--- config.mk ---
export PLATFORM = ihp-sg13g2
export DESIGN_NAME = controller
export DESIGN_NICKNAME = d
export VERILOG_FILES = /design/src/rtl/cr16_pkg.sv /design/src/rtl/instruction_decoder.sv /design/src/rtl/controller.sv
export SDC_FILE = /design/constraint.sdc
export NUM_CORES = 1
export LEC_CHECK = 0
export BUFFER_PORTS_ARGS = -buffer_cell sg13g2_buf_2
export CAP_MARGIN = 10
export CELL_PAD_IN_SITES_DETAIL_PLACEMENT = 0
export CELL_PAD_IN_SITES_GLOBAL_PLACEMENT = 2
export CORE_MARGIN = 20
export CORE_UTILIZATION = 30
export CTS_CLUSTER_SIZE = 8
export DETAILED_ROUTE_END_ITERATION = 8
export PLACE_DENSITY_LB_ADDON = 0.1
export SLEW_MARGIN = 20
export SYNTH_ARGS = -nofsm -noshare
export SYNTH_HDL_FRONTEND = slang
export SYNTH_SLANG_ARGS = --single-unit
export TNS_END_PERCENT = 30
--- constraint.sdc ---
create_clock -name I_CLK -period 1.5 [get_ports I_CLK]
set_input_delay 0.225 -clock I_CLK [delete_from_list [all_inputs] [get_ports I_CLK]]
set_output_delay 0.225 -clock I_CLK [all_outputs]
set_load 0.01 [all_outputs]
--- src/rtl/cr16_pkg.sv ---
// Shared definitions for the CR16 control unit: ALU opcodes, instruction
// classes, controller states and immediate-extension rules.
package cr16_pkg;

   // ALU opcodes as seen on the datapath opcode input (shared with alu)
   typedef enum logic [3:0] {
      OP_ADD  = 4'd0,
      OP_ADDC = 4'd1,
      OP_MUL  = 4'd2,
      OP_SUB  = 4'd3,
      OP_SUBC = 4'd4,
      OP_AND  = 4'd5,
      OP_OR   = 4'd6,
      OP_XOR  = 4'd7,
      OP_NOT  = 4'd8,
      OP_LSH  = 4'd9,
      OP_RSH  = 4'd10,
      OP_ARSH = 4'd11
   } alu_op_t;

   // Instruction classes in IR[15:12]; 1..12 are the I-type ALU classes
   localparam logic [3:0] CLS_RTYPE = 4'h0;
   localparam logic [3:0] CLS_LOAD  = 4'hD;
   localparam logic [3:0] CLS_NOP   = 4'hE;
   localparam logic [3:0] CLS_HALT  = 4'hF;

   typedef enum logic [2:0] {
      ST_FETCH,
      ST_DECODE,
      ST_EXEC,
      ST_LOADW,
      ST_HALT
   } state_t;

   // Arithmetic opcodes take a signed immediate; logic and shift ops do not
   function automatic logic sign_extend_op(input logic [3:0] op);
      return (op == OP_ADD) || (op == OP_ADDC) || (op == OP_MUL) || (op == OP_SUB);
   endfunction

   // Register index to write-strobe one-hot
   function automatic logic [15:0] reg_one_hot(input logic [3:0] idx);
      return 16'h0001 << idx;
   endfunction

endpackage

--- src/rtl/instruction_decoder.sv ---
// Combinational decode of the instruction register into datapath controls
// and class flags used by the controller FSM.
module instruction_decoder
   import cr16_pkg::*;
(
   input  logic [15:0] ir,
   output logic [3:0]  reg_a_select,
   output logic [3:0]  reg_b_select,
   output logic [3:0]  opcode,
   output logic [15:0] immediate,
   output logic        immediate_select,
   output logic        is_alu,
   output logic        is_load,
   output logic        is_halt
);

   logic [3:0] cls;
   assign cls = ir[15:12];

   // Field extraction per instruction class
   always_comb begin
      // NOTE: every output gets a default first so no path through the case infers a latch.
      reg_a_select     = ir[11:8];
      reg_b_select     = 4'd0;
      opcode           = 4'd0;
      immediate        = 16'h0000;
      immediate_select = 1'b0;
      is_alu           = 1'b0;
      is_load          = 1'b0;
      is_halt          = 1'b0;
      case (cls)
         CLS_RTYPE: begin
            reg_b_select = ir[3:0];
            opcode       = ir[7:4];
            // Opcode fields past ARSH have no ALU meaning and behave as NOP
            is_alu       = (ir[7:4] <= OP_ARSH);
         end
         CLS_LOAD: begin
            reg_b_select = ir[3:0];
            is_load      = 1'b1;
         end
         CLS_NOP: begin
         end
         CLS_HALT: begin
            is_halt = 1'b1;
         end
         default: begin
            opcode           = cls - 4'd1;
            immediate_select = 1'b1;
            is_alu           = 1'b1;
            immediate        = sign_extend_op(cls - 4'd1) ? {{8{ir[7]}}, ir[7:0]}
                                                          : {8'h00, ir[7:0]};
         end
      endcase
   end

endmodule

--- src/rtl/controller.sv ---
// Multi-cycle CR16 control unit: fetches over a shared read port, decodes,
// and drives every datapath control input. Holds the FSM, PC and IR.
module controller
   import cr16_pkg::*;
#(
   parameter logic [15:0] P_PC_RESET = 16'h0000
) (
   input  logic        I_CLK,
   input  logic        I_NRESET,
   input  logic        I_ENABLE,
   input  logic [15:0] I_MEM_DATA,
   input  logic        I_MEM_VALID,
   input  logic [15:0] I_B,
   output logic        O_MEM_REQ,
   output logic [15:0] O_MEM_ADDR,
   output logic [15:0] O_PC,
   output logic [15:0] O_REG_WRITE_ENABLE,
   output logic [3:0]  O_REG_A_SELECT,
   output logic [3:0]  O_REG_B_SELECT,
   output logic [15:0] O_IMMEDIATE,
   output logic        O_IMMEDIATE_SELECT,
   output logic [3:0]  O_OPCODE,
   output logic        O_REGFILE_DATA_SELECT,
   output logic        O_HALTED
);

   state_t      state, state_next;
   logic [15:0] pc, pc_next;
   logic [15:0] ir, ir_next;

   logic [3:0]  dec_a_sel, dec_b_sel, dec_opcode;
   logic [15:0] dec_imm;
   logic        dec_imm_sel, dec_is_alu, dec_is_load, dec_is_halt;

   instruction_decoder u_decoder (
      .ir               (ir),
      .reg_a_select     (dec_a_sel),
      .reg_b_select     (dec_b_sel),
      .opcode           (dec_opcode),
      .immediate        (dec_imm),
      .immediate_select (dec_imm_sel),
      .is_alu           (dec_is_alu),
      .is_load          (dec_is_load),
      .is_halt          (dec_is_halt)
   );

   assign O_PC = pc;

   // State, PC and IR registers
   always_ff @(posedge I_CLK or negedge I_NRESET) begin
      if (!I_NRESET) begin
         state <= ST_FETCH;
         pc    <= P_PC_RESET;
         ir    <= 16'h0000;
      end else begin
         // NOTE: non-blocking so all three registers update from the same pre-edge values.
         state <= state_next;
         pc    <= pc_next;
         ir    <= ir_next;
      end
   end

   // Next-state logic and control outputs; I_ENABLE low freezes everything
   always_comb begin
      state_next            = state;
      pc_next               = pc;
      ir_next               = ir;
      O_MEM_REQ             = 1'b0;
      O_MEM_ADDR            = pc;
      O_REG_WRITE_ENABLE    = 16'h0000;
      O_REG_A_SELECT        = 4'd0;
      O_REG_B_SELECT        = 4'd0;
      O_IMMEDIATE           = 16'h0000;
      O_IMMEDIATE_SELECT    = 1'b0;
      O_OPCODE              = 4'd0;
      O_REGFILE_DATA_SELECT = 1'b0;
      O_HALTED              = 1'b0;

      // Decoded controls are presented only from DECODE through the strobe
      if (state == ST_DECODE || state == ST_EXEC || state == ST_LOADW) begin
         O_REG_A_SELECT     = dec_a_sel;
         O_REG_B_SELECT     = dec_b_sel;
         O_IMMEDIATE        = dec_imm;
         O_IMMEDIATE_SELECT = dec_imm_sel;
         O_OPCODE           = dec_opcode;
      end

      case (state)
         ST_FETCH: begin
            O_MEM_REQ = I_ENABLE;
            if (I_ENABLE && I_MEM_VALID) begin
               ir_next    = I_MEM_DATA;
               state_next = ST_DECODE;
            end
         end
         ST_DECODE: begin
            if (I_ENABLE) begin
               if (dec_is_load)      state_next = ST_LOADW;
               else if (dec_is_halt) state_next = ST_HALT;
               else                  state_next = ST_EXEC;
            end
         end
         ST_EXEC: begin
            if (I_ENABLE) begin
               if (dec_is_alu) O_REG_WRITE_ENABLE = reg_one_hot(dec_a_sel);
               pc_next    = pc + 16'd1;
               state_next = ST_FETCH;
            end
         end
         ST_LOADW: begin
            O_MEM_ADDR = I_B;
            O_MEM_REQ  = I_ENABLE;
            if (I_ENABLE && I_MEM_VALID) begin
               O_REGFILE_DATA_SELECT = 1'b1;
               O_REG_WRITE_ENABLE    = reg_one_hot(dec_a_sel);
               pc_next               = pc + 16'd1;
               state_next            = ST_FETCH;
            end
         end
         ST_HALT: begin
            O_HALTED = 1'b1;
         end
         default: begin
            state_next = ST_FETCH;
         end
      endcase
   end

endmodule

Word-level counts from Yosys, hierarchy flattened

Index checks and enable logic that the tools add are counted.

Bits in registers: 35
Output and inout bits: 80
Word-level logic and storage cells: 71

$add $sub $neg: 2
Order comparisons: 1
Equality and inequality tests: 14
Shift-type cells: 1
Multiplexer cells: 32
Bitwise operators: 1
Reductions and logical operators: 17

Operator list:

| operator                | number |
|---|---|
| $mux W16                | 9 |
| $pmux W16 S2            | 2 |
| $mux W3                 | 6 |
| $add A16 B1 Y16 const B | 1 |
| $mux W4                 | 4 |
| $shl A1 B4 Y16 const A  | 1 |
| $pmux W3 S5             | 1 |
| $eq A4 B4 Y1 const B    | 3 |
| $eq A4 B2 Y1 const B    | 2 |
| $logic_not A4 Y1        | 2 |
| $mux W1                 | 8 |
| $pmux W4 S2             | 1 |
| $eq A3 B2 Y1 const B    | 2 |
| $ne A2 B2 Y1 const B    | 3 |
| $logic_or A1 B1 Y1      | 5 |
| $reduce_and A5 Y1       | 1 |
| $eq A4 B1 Y1 const B    | 1 |
| $le A4 B4 Y1 const B    | 1 |
| $reduce_or A2 Y1        | 2 |
| $reduce_or A4 Y1        | 1 |
| $sub A4 B1 Y4 const B   | 1 |
| $eq A3 B1 Y1 const B    | 1 |
| $eq A3 B3 Y1 const B    | 1 |
| $logic_not A3 Y1        | 1 |
| other kinds (8)         | 8 |

Depth between registers and ports, before layout

Gate-level depths: netlist (run 1).

Word-level depth: 8
Depth in mapped cells: 7
Mapped depth without buffers: 4

Cells and area by module

From an unflattened synthesis (run 1), not the netlist that was laid out.

Cells, all modules: 255
Area total of the unflattened synthesis: 4218.4 µm²

Modules (own cells, without submodules):

| module              | times used | cells each | area each (µm²) | sequential area each (µm²) |
|---|---|---|---|---|
| controller          | 1          | 204        | 3732.1          | 1714.6 |
| instruction_decoder | 1          | 51         | 486.2           | 0.0 |

Least setup slack after synthesis (run 1)

Ideal clock, no wire load.

Path type: register -> output
Start point: reg state[1]
End point: out O_IMMEDIATE[10]
Data arrival time: 1.140 ns
Path slack: 0.135 ns
Stages on the path, launching flop included: 7
Cells stage by stage: dfrbpq_1 buf_16 nor2_1 or2_1 buf_1 nor4_1 buf_1

Longest elaborated chain between the ends: 4

RTL lines:

| what                                         | line             | text |
|---|---|---|
| from (decl)                                  | controller.sv:27 | `state_t state, state_next;` |
| from (signal assigned)                       | controller.sv:57 | `state <= state_next;` |
| $eq A3 B1 Y1 or $eq A3 B2 Y1 (tied branches) | controller.sv:80 | `if (state == ST_DECODE \|\| state == ST_EXEC \|\| state == ST_LOADW) begin` |
| $logic_or A1 B1 Y1                           | controller.sv:80 |  |
| $logic_or A1 B1 Y1 (*)                       | controller.sv:80 |  |
| $mux W16 (*)                                 | controller.sv:80 |  |
| to (decl)                                    | controller.sv:20 | `output logic [15:0] O_IMMEDIATE,` |

Every way passes the cells marked *; elsewhere a longest branch is shown, timed or not.

Final worst setup path (run 1)

Start point: reg state[1]
End point: out O_REG_WRITE_ENABLE[6]

Longest elaborated chain between the ends: 2

RTL lines:

| what             | line             | text |
|---|---|---|
| $eq A3 B2 Y1     | controller.sv:88 | `case (state)` |
| $pmux W16 S2 (*) | controller.sv:88 |  |
| to (decl)        | controller.sv:17 | `output logic [15:0] O_REG_WRITE_ENABLE,` |

Marks and branches as above.

==> results of run 1 <==
## report_power, final
part / total, mW / internal, mW / switching, mW
registers: 1.85 / 1.66 / 0.189
logic: 2.07 / 1.05 / 1.02
clock network: 0.475 / 0.230 / 0.245
## sequential cells by signal, summed over array words and instances (netlist names)
| register | cells |
|---|---|
| O_PC | 16 |
| ir | 16 |
| state | 3 |
## cell usage after synthesis, types with 6 or more instances
cell	n
a21oi_1	6
xor2_1	8
nor3_1	13
or2_1	6
nor4_1	13
dfrbpq_1	35
nand4_1	6
buf_1	11
mux2_1	31
inv_1	7
o21ai_1	9
xnor2_1	9
and2_1	22
nand2_1	12
nor2_1	11
## worst reg2reg max path: cells and delay by family, from the launching register on
kind / cells / stage delay [ns]
buffers and inverters: 3 / 0.30
XOR/XNOR: 1 / 0.13
flip-flops: 1 / 0.22
AND/OR/NAND/NOR: 3 / 0.53
## metrics by stage
stage | instance area [um^2] | hold WS, ns | util | TNS [ns]
final | 5550 | 0.151 | 0.423 | 0
after global routing | 5550 | 0.137 | 0.423 | -0.257
after CTS | 5310 | 0.144 | 0.405 | -0.000592
after detailed placement | 5060 | 0.283 | 0.386 | 0
after global placement | 5060 | 0.279 | 0.386 | 0
after floorplan | 4040 | 0.291 | - | 0
## how the worst max path moves through the flow
stage / startpoint / to / slack [ns] / cells past startpoint
floorplan: state[1] / O_IMMEDIATE[10] / 0.14 / 6
global placement: state[1] / O_REG_WRITE_ENABLE[10] / 0.1 / 5
detailed placement: state[1] / O_REG_WRITE_ENABLE[10] / 0.11 / 5
CTS: ir[13] / O_REG_WRITE_ENABLE[12] / -0.0006 / 7
global route: ir[12] / O_REG_WRITE_ENABLE[13] / -0.05 / 7
finish: state[1] / O_REG_WRITE_ENABLE[6] / 0.05 / 6
## routing by layer
layer   GRT usage  routed length, um
Metal3     0.0961               4880
Metal2      0.142               5800
Metal4          0                  6
Metal5          0                  0
## cell type report
class / instances / area share
repair buffers: 160 / 0.260
clock inverters: 5 / 0.00490
inverters: 7 / 0.00686
clock buffers: 9 / 0.0235
multi-input cells: 177 / 0.394
flip-flops and latches: 35 / 0.311
## cells by family after synthesis
group           count (synthesis)
xor+xnor                       17
mux                            31
simple gates                  113
compound gates                 16
buf+inv                        27
flops                          35
## timing repair
| item | 4_1_cts | 5_1_grt |
|---|---|---|
| cloned | 0 | 0 |
| setup endpoints to repair | 47 | 33 |
| gates resized for setup | 11 | 21 |
| setup buffers | 6 | 13 |
| pin swaps | 5 | 13 |
==> impl_metrics.py, run 1 <==
metrics = {
    "synthesis": {
        "synthXorXnorAreaFrac": 0.0610,
        "netlist.area_leader.share": 0.424,
        "ys_top_cells_by_area": "dfrbpq_1 42%, mux2_1 14%, and2_1 4.9%",
        "synth_warnings": 1,
        "synthMuxAreaShare": 0.139,
        "synth_sequential_area_ratio": 0.424,
        "synth_cells": 239,
        "syn_area_per_cell_um2": 16.9,
        "ys_types": 33,
        "largest_family_of_logic_cells_by_synthesized_area": "simple AND/OR/NAND/NOR gates",
        "ffs_latches_synth": 35,
        "dominantRegCellSynth": "dfrbpq_1",
        "syn_nets": 275,
        "synth_top_cell_by_area": "dfrbpq_1",
        "yosys.area_share.simple": 0.273,
        "synth_compound_area_frac": 0.0373,
        "synth_area_um2": 4040,
    },
    "clock_tree": {
        "htreeDepth": 3,
        "clockRootBuffer": "buf_4",
        "cts_hold_repair.buffers": 0,
        "clockBufferDepth": 2,
        "clk_transition_reported_paths_ns": 0.04,
        "cts-buffers-inserted": 9,
        "clock_sink_count": 35,
        "tritoncts": "done",
        "clock_latency_ns": 0.23,
    },
    "final_layout": {
        "layout_cell_share_with_drive_strength_beyond_1": 0.430,
        "multi_input_area_um2": 2190,
        "num-nets-final": 426,
        "layoutNonFillerInstCount": 393,
        "ff_latch_area_um2": 1730,
        "mostFrequentLayoutCells": "123 x buf_2, 31 x mux2_1, 31 x buf_1",
        "fill_cells": 849,
        "area_growth_pct": 37.4,
        "number_of_antenna_diodes": 0,
        "layout_commonest_cell": "buf_2",
    },
    "timing": {
        "max_freq_mhz": 689,
        "pins_over_their_fanout_limit": 0,
        "setup_viol_count_final": 0,
        "unrepaired_setup_endpoints_after_global_routing": "true",
        "timing.final.max_slew_violations": 0,
        "period_share": 0.968,
        "max_slew_margin": 0.886,
        "final-hold-violation-count": 0,
        "clock-skew-final_ns": 0.00883,
        "clock_period_minus_worst_slack_ns": 1.45,
        "setup_ws_ns": 0.0484,
        "worst_slew_pin_slew_ns": 0.286,
    },
    "setup_path": {
        "critical_path_cell_sequence": "buf_2, nand3b_1, or2_2, buf_8, nor4_2, buf_2",
        "slowest_stage": "dfrbpq_2",
        "path_delay_family": "simple AND/OR/NAND/NOR gates",
        "setup.worst_path.start_class": "register",
        "cp_data_required_time_ns": 1.27,
        "setup.reg_to_reg.worst_slack_ns": 0.20,
        "critPathMaxFanout": 6,
        "worst_reg2reg_path_depth": 7,
        "worstReg2RegEnd": "O_PC[15]",
        "r2r_start": "state[1]",
        "timing.critical_path.arrival_ns": 1.23,
        "crit_top_cell": "buf_2",
        "worst-path-buf-inv": 3,
        "timing_worst_setup_path_type": "reg2out",
        "worst_path_largest_cell_delay_ns": 0.22,
        "timing.critical_path.to_type": "output port",
    },
    "min_path": {
        "hp-class": "in2reg",
        "hold_depth": 3,
        "worst_min_delay_path_startpoint": "I_MEM_DATA[8]",
        "worst_hold_path.endpoint": "ir[8]",
    },
    "detailed_routing": {
        "route.vias.total": 2113,
        "antenna_left": 0,
        "routed_wl_mm": 10.7,
        "mean_number_of_vias_per_cell": 5.38,
        "drt-pass1-iter-count": 4,
        "post-route-drc-count": 0,
        "detail_route.wl_per_cell_um": 27.2,
        "first_iter_violations": 74,
    },
    "floorplanning": {
        "num_tap_cells": 0,
        "area_of_the_core_region_um2": 13100,
        "pin_count": 116,
        "height_of_the_die_um": 156,
        "floorplan.initialDensity": 0.308,
        "die_area_um2": 24400,
        "die_width_um": 156,
        "rows": 30,
    },
    "placed_design": {
        "pre_cts_slack_ns": 0.109,
        "port_buffers": 115,
        "routability_congestion_estimate_from_global_placement": 0.530,
        "detailedPlacementHpwl_mm": 8.47,
        "dp_cells": 360,
    },
    "global_routing": {
        "track_usage": 0.0583,
        "grt_max_degree": 9,
        "wire_length_of_the_first_global_routing_pass_mm": 15.5,
        "grt_remaining_overflow": 0,
        "vias_in_the_first_global_route": 2273,
        "number_of_antenna_violations_at_the_first_check_in_global_routing": 0,
    },
    "power": {
        "finalPower_mw": 4.40,
        "worst_ir_drop_vdd_v": 0.00574,
        "power.static_leakage_nw": 499,
        "powerDensity_nw_per_um2": 792,
    },
    "outcome": {
        "outcome": "finished clean",
    },
    "run": {
        "max_cap_viol_count": 0,
    },
}
No activity file was read; power rests on OpenSTA's default activity.
==> inputs of run 2 (changes only) <==
--- a/config.mk
+++ b/config.mk
@@ -10,7 +10,7 @@
 export CELL_PAD_IN_SITES_DETAIL_PLACEMENT = 0
 export CELL_PAD_IN_SITES_GLOBAL_PLACEMENT = 2
 export CORE_MARGIN = 20
-export CORE_UTILIZATION = 30
+export CORE_UTILIZATION = 32
 export CTS_CLUSTER_SIZE = 8
 export DETAILED_ROUTE_END_ITERATION = 8
 export PLACE_DENSITY_LB_ADDON = 0.1
==> constraint.sdc (replaced) <==
create_clock -name I_CLK -period 1.9 [get_ports I_CLK]
set_input_delay 0.285 -clock I_CLK [delete_from_list [all_inputs] [get_ports I_CLK]]
set_output_delay 0.285 -clock I_CLK [all_outputs]
set_load 0.01 [all_outputs]
==> run 2 against run 1 <==
Hold slack better by 0.065 ns. Routed wire length down 7.3%. Non-clock buffer count down 22. Combinational power down 31%. Register-to-register slack better by 0.37 ns. First-iteration DRC count up 8.1%. Clock skew down 0.0044 ns. Flip-flop and latch count unchanged. Utilization about the same. Clock power down 25%. Count of clock-buffer cells in the layout unchanged. Critical path type unchanged. Largest cell class unchanged. Largest power group is now sequential cells.
==> impl_metrics.py, run 2 (synthesis results as in run 1) <==
metrics = {
    "setup_path": {
        "cp_data_required_time_ns": 1.62,
        "worst_reg2reg_path_depth": 4,
        "critical_path_cell_sequence": "buf_1, nor4_2, a221oi_1, buf_2, nor2_2, buf_1, nor4_1, buf_2",
        "timing.critical_path.to_type": "output port",
        "setup.reg_to_reg.worst_slack_ns": 0.57,
        "critPathMaxFanout": 6,
        "worst_path_largest_cell_delay_ns": 0.23,
        "path_delay_family": "buffers and inverters",
        "critical_path.startpoint": "ir[12]",
        "worst_setup_path_endpoint": "O_REG_WRITE_ENABLE[8]",
        "setup.worst_path.start_class": "register",
        "slowest_stage": "dfrbpq_1",
        "timing.critical_path.arrival_ns": 1.45,
        "r2r_start": "O_PC[0]",
        "worst-path-buf-inv": 4,
        "worstReg2RegEnd": "O_PC[14]",
        "cp_num_cells": 8,
        "timing_worst_setup_path_type": "reg2out",
    },
    "detailed_routing": {
        "route.vias.total": 2003,
        "detail_route.wl_per_cell_um": 26.7,
        "mean_number_of_vias_per_cell": 5.40,
        "first_iter_violations": 80,
        "drt-pass1-iter-count": 4,
        "routed_wl_mm": 9.91,
        "route.metal4.wl_um": 73,
        "post-route-drc-count": 0,
        "antenna_left": 0,
        "metal3_length_mm": 4.58,
        "metal2_length_mm": 5.26,
    },
    "placed_design": {
        "port_buffers": 115,
        "dp_cells": 356,
        "detailedPlacementHpwl_mm": 8.17,
        "routability_congestion_estimate_from_global_placement": 0.553,
    },
    "clock_tree": {
        "clockBufferDepth": 2,
        "clock_latency_ns": 0.22,
        "htreeDepth": 3,
        "clk_transition_reported_paths_ns": 0.04,
        "cts-buffers-inserted": 9,
        "cts_post_setup_buffers_inserted": 0,
        "clock_sink_count": 35,
        "tritoncts": "done",
        "cts_hold_repair.buffers": 0,
        "clockRootBuffer": "buf_4",
        "post_cts.resized_instances": 0,
    },
    "final_layout": {
        "mostFrequentLayoutCells": "116 x buf_2, 35 x dfrbpq_1, 31 x mux2_1",
        "layout_cell_share_with_drive_strength_beyond_1": 0.358,
        "number_of_antenna_diodes": 0,
        "num-nets-final": 404,
        "fill_cells": 799,
        "layout_commonest_cell": "buf_2",
        "layoutNonFillerInstCount": 371,
        "area_growth_pct": 28.3,
    },
    "timing": {
        "clock_period_minus_worst_slack_ns": 1.74,
        "final.setup.tns_ns": 0,
        "max_slew_margin": 0.841,
        "timing.final.max_slew_violations": 0,
        "unrepaired_setup_endpoints_after_global_routing": "false",
        "setup_viol_count_final": 0,
        "worst_slew_pin_slew_ns": 0.398,
        "pins_over_their_fanout_limit": 0,
        "period_share": 0.914,
        "final-hold-violation-count": 0,
        "max_freq_mhz": 576,
        "clock-skew-final_ns": 0.00446,
    },
    "floorplanning": {
        "rows": 29,
        "die_width_um": 152,
        "area_of_the_core_region_um2": 12300,
        "die_area_um2": 23200,
        "num_tap_cells": 0,
        "height_of_the_die_um": 152,
        "pin_count": 116,
        "floorplan.initialDensity": 0.330,
    },
    "global_routing": {
        "track_usage": 0.0576,
        "grt_max_degree": 9,
        "wire_length_of_the_first_global_routing_pass_mm": 14.9,
        "vias_in_the_first_global_route": 2139,
        "number_of_antenna_violations_at_the_first_check_in_global_routing": 0,
        "grt_remaining_overflow": 0,
    },
    "power": {
        "powerDensity_nw_per_um2": 623,
        "worst_ir_drop_vdd_v": 0.00954,
        "power.static_leakage_nw": 464,
        "finalPower_mw": 3.23,
    },
    "min_path": {
        "hp-class": "in2reg",
    },
    "outcome": {
        "outcome": "finished clean",
    },
    "run": {
        "max_cap_viol_count": 0,
    },
}
run 2: cell types whose count changed in the layout (fill, tap and decap cells not counted), moves of 4 or more:
cell	delta
buf_1	-9
nor3_1	+6
dfrbpq_1	+6
nor3_2	-6
dfrbpq_2	-6
nor4_2	-6
buf_4	-4
nor4_1	+6
buf_2	-7
run 2: area by class of cell:
cell class	instances	area, um^2	area share
Clock inverter	5	27.2	0.00525
Timing Repair Buffer	138	1210	0.234
Multi-Input combinational cell	177	2060	0.398
Sequential cell	35	1710	0.331
Inverter	7	38.1	0.00735
Clock buffer	9	131	0.0252
run 2: through the flow:
| stage | hold WS, ns | cell area (um^2) | util | setup slack (ns) |
|---|---|---|---|---|
| after floorplan | 0.291 | 4040 | - | 0.475 |
| after global placement | 0.288 | 5020 | 0.410 | 0.392 |
| after detailed placement | 0.288 | 5020 | 0.410 | 0.345 |
| after CTS | 0.204 | 5180 | 0.422 | 0.0876 |
| after global routing | 0.202 | 5190 | 0.423 | 0.000547 |
| final | 0.216 | 5190 | 0.423 | 0.164 |
run 2: routing by layer:
| metal | vias to the layer above | global-route usage | share of wire |
|---|---|---|---|
| Metal4 | 0 | 0 | 0.0074 |
| Metal5 | - | 0 | 0 |
| Metal3 | 22 | 0.0937 | 0.46 |
| Metal2 | 864 | 0.142 | 0.53 |
| Metal1 | 1117 | - | - |
run 2: how the worst min path moves through the flow:
stage	from	to	slack (ns)	cells past startpoint
floorplan	O_PC[15]	O_PC[15]	0.29	1
global placement	O_PC[3]	O_PC[3]	0.29	1
detailed placement	O_PC[15]	O_PC[15]	0.29	1
CTS	I_MEM_DATA[7]	ir[7]	0.20	3
global route	I_MEM_DATA[7]	ir[7]	0.20	3
finish	I_MEM_DATA[7]	ir[7]	0.22	3
run 2: power by group:
| group | total (mW) | switching [mW] | internal [mW] |
|---|---|---|---|
| clock network | 0.357 | 0.176 | 0.181 |
| logic | 1.42 | 0.716 | 0.704 |
| registers | 1.46 | 0.153 | 1.30 |
| total | 3.23 | 1.04 | 2.19 |
run 2: worst reg2reg max path: cells and delay by family, from the launching register on:
kind / cells / stage delay, ns
AND/OR/NAND/NOR: 3 / 0.83
flip-flops: 1 / 0.26
XOR/XNOR: 1 / 0.12
==> inputs of run 3 (changes only) <==
--- a/config.mk
+++ b/config.mk
@@ -13,7 +13,7 @@
 export CORE_UTILIZATION = 32
 export CTS_CLUSTER_SIZE = 8
 export DETAILED_ROUTE_END_ITERATION = 8
-export PLACE_DENSITY_LB_ADDON = 0.1
+export PLACE_DENSITY = 0.94
 export SLEW_MARGIN = 20
 export SYNTH_ARGS = -nofsm -noshare
 export SYNTH_HDL_FRONTEND = slang
==> run 3 against run 2 <==
Clock power is 2% higher. Total power is 0.19% higher. Non-clock buffer count is 3 lower. Fmax is 1.3% higher. Utilization is 0.19 points lower. Setup slack better by 0.023 ns. Critical path depth is 1 lower. Hold slack hardly changed. Sequential share of layout area is 0.15 points higher. Global-route usage is 0.098 points higher. Critical endpoint is now O_REG_WRITE_ENABLE[14]. Largest cell class unchanged.
==> impl_metrics.py, run 3 (synthesis results as in run 1) <==
metrics = {
    "clock_tree": {
        "htreeDepth": 3,
        "clk_transition_reported_paths_ns": 0.04,
        "post_cts.resized_instances": 0,
        "cts-buffers-inserted": 9,
        "cts_post_setup_buffers_inserted": 0,
        "clockBufferDepth": 2,
        "clock_sink_count": 35,
        "clockRootBuffer": "buf_4",
        "clock_latency_ns": 0.23,
        "cts_hold_repair.buffers": 0,
        "tritoncts": "done",
    },
    "final_layout": {
        "num-nets-final": 401,
        "area_growth_pct": 27.7,
        "layout_commonest_cell": "buf_2",
        "layout_cell_share_with_drive_strength_beyond_1": 0.359,
        "fill_cells": 768,
        "mostFrequentLayoutCells": "115 x buf_2, 35 x dfrbpq_1, 31 x mux2_1",
        "number_of_antenna_diodes": 0,
    },
    "timing": {
        "max_freq_mhz": 584,
        "final.setup.tns_ns": 0,
        "max_slew_margin": 0.862,
        "pins_over_their_fanout_limit": 0,
        "final-hold-violation-count": 0,
        "unrepaired_setup_endpoints_after_global_routing": "false",
        "clock_period_minus_worst_slack_ns": 1.71,
        "worst_slew_pin_slew_ns": 0.347,
        "clock-skew-final_ns": 0.00655,
        "period_share": 0.902,
        "holdWs_ns": 0.216,
        "timing.final.max_slew_violations": 0,
        "setup_viol_count_final": 0,
    },
    "global_routing": {
        "wire_length_of_the_first_global_routing_pass_mm": 14.9,
        "vias_in_the_first_global_route": 2136,
        "grt_remaining_overflow": 0,
        "grt_max_degree": 9,
        "track_usage": 0.0586,
        "number_of_antenna_violations_at_the_first_check_in_global_routing": 0,
    },
    "setup_path": {
        "timing.critical_path.to_type": "output port",
        "timing.critical_path.arrival_ns": 1.43,
        "setup.worst_path.start_class": "register",
        "cp_data_required_time_ns": 1.62,
        "timing_worst_setup_path_type": "reg2out",
        "critPathMaxFanout": 8,
    },
    "floorplanning": {
        "rows": 29,
        "num_tap_cells": 0,
        "die_width_um": 152,
        "pin_count": 116,
        "area_of_the_core_region_um2": 12300,
        "die_area_um2": 23200,
        "height_of_the_die_um": 152,
        "floorplan.initialDensity": 0.330,
    },
    "power": {
        "cell_internal_pwr_mw": 2.18,
        "pwr-share-seq": 0.443,
        "power.static_leakage_nw": 471,
        "clockPowerShare": 0.112,
        "worst_ir_drop_vdd_v": 0.00545,
        "p_switching_mw": 1.06,
        "share_comb_of_total_power": 0.444,
        "powerDensity_nw_per_um2": 627,
        "power_switching_share": 0.327,
    },
    "detailed_routing": {
        "first_iter_violations": 77,
        "antenna_left": 0,
        "routed_wl_mm": 10.1,
        "mean_number_of_vias_per_cell": 5.63,
        "route.vias.total": 2071,
        "detail_route.wl_per_cell_um": 27.4,
        "post-route-drc-count": 0,
        "drt-pass1-iter-count": 4,
    },
    "run": {
        "max_cap_viol_count": 0,
    },
    "min_path": {
        "hp-class": "in2reg",
    },
    "placed_design": {
        "routability_congestion_estimate_from_global_placement": 0.605,
        "port_buffers": 115,
        "detailedPlacementHpwl_mm": 8.27,
    },
    "outcome": {
        "outcome": "finished clean",
    },
}
## run 3: power groups by stage
stage	clock network, mW	registers [mW]	logic (mW)
2_1_floorplan	0	1.42	0.965
3_3_place_gp	0	1.44	1.45
3_5_place_dp	0	1.45	1.45
4_1_cts	0.377	1.44	1.46
5_1_grt	0.410	1.46	1.58
6_report	0.364	1.44	1.44
## run 3: area by class of cell
cell class	count	area (um^2)	share of cell area
clock inverters	5	27.2	0.00527
repair buffers	135	1190	0.230
flip-flops and latches	35	1710	0.332
inverters	7	38.1	0.00738
multi-input cells	177	2060	0.400
clock buffers	9	131	0.0253
## run 3: layer usage
layer   wire length (um)  GRT usage
Metal2              4840      0.134
Metal3              5070      0.103
Metal4               184          0
Metal5                 0          0
## run 3: worst paths after layout
path                       slack [ns]                     end          start  cells after the start
max                              0.19  O_REG_WRITE_ENABLE[14]         ir[14]                      7
min                              0.22                   ir[8]  I_MEM_DATA[8]                      3
max reg2reg                      0.58                   ir[6]       state[1]                      5
min reg2reg                      0.30                O_PC[15]       O_PC[15]                      1
max in group asynchronous        1.06                   ir[9]       I_NRESET                      3
min in group asynchronous        0.29                   ir[0]       I_NRESET                      1
## run 3: stage by stage
stage	util	worst slack (ns)	power (mW)	cell area, um^2	instances
floorplan	-	0.475	2.38	4040	239
global placement	0.408	0.473	2.89	5010	354
detailed placement	0.408	0.438	2.90	5010	354
CTS	0.421	0.184	3.27	5160	368
global route	0.421	0.0425	3.45	5160	368
finish	0.421	0.187	3.24	5160	368
## run 3: critical path: stages, from the launching register on
cell	delay, ns
dfrbpq_1	0.18
buf_1	0.14
and2_1	0.12
a221oi_1	0.22
nor2_2	0.08
buf_1	0.14
nor4_1	0.19
buf_2	0.14
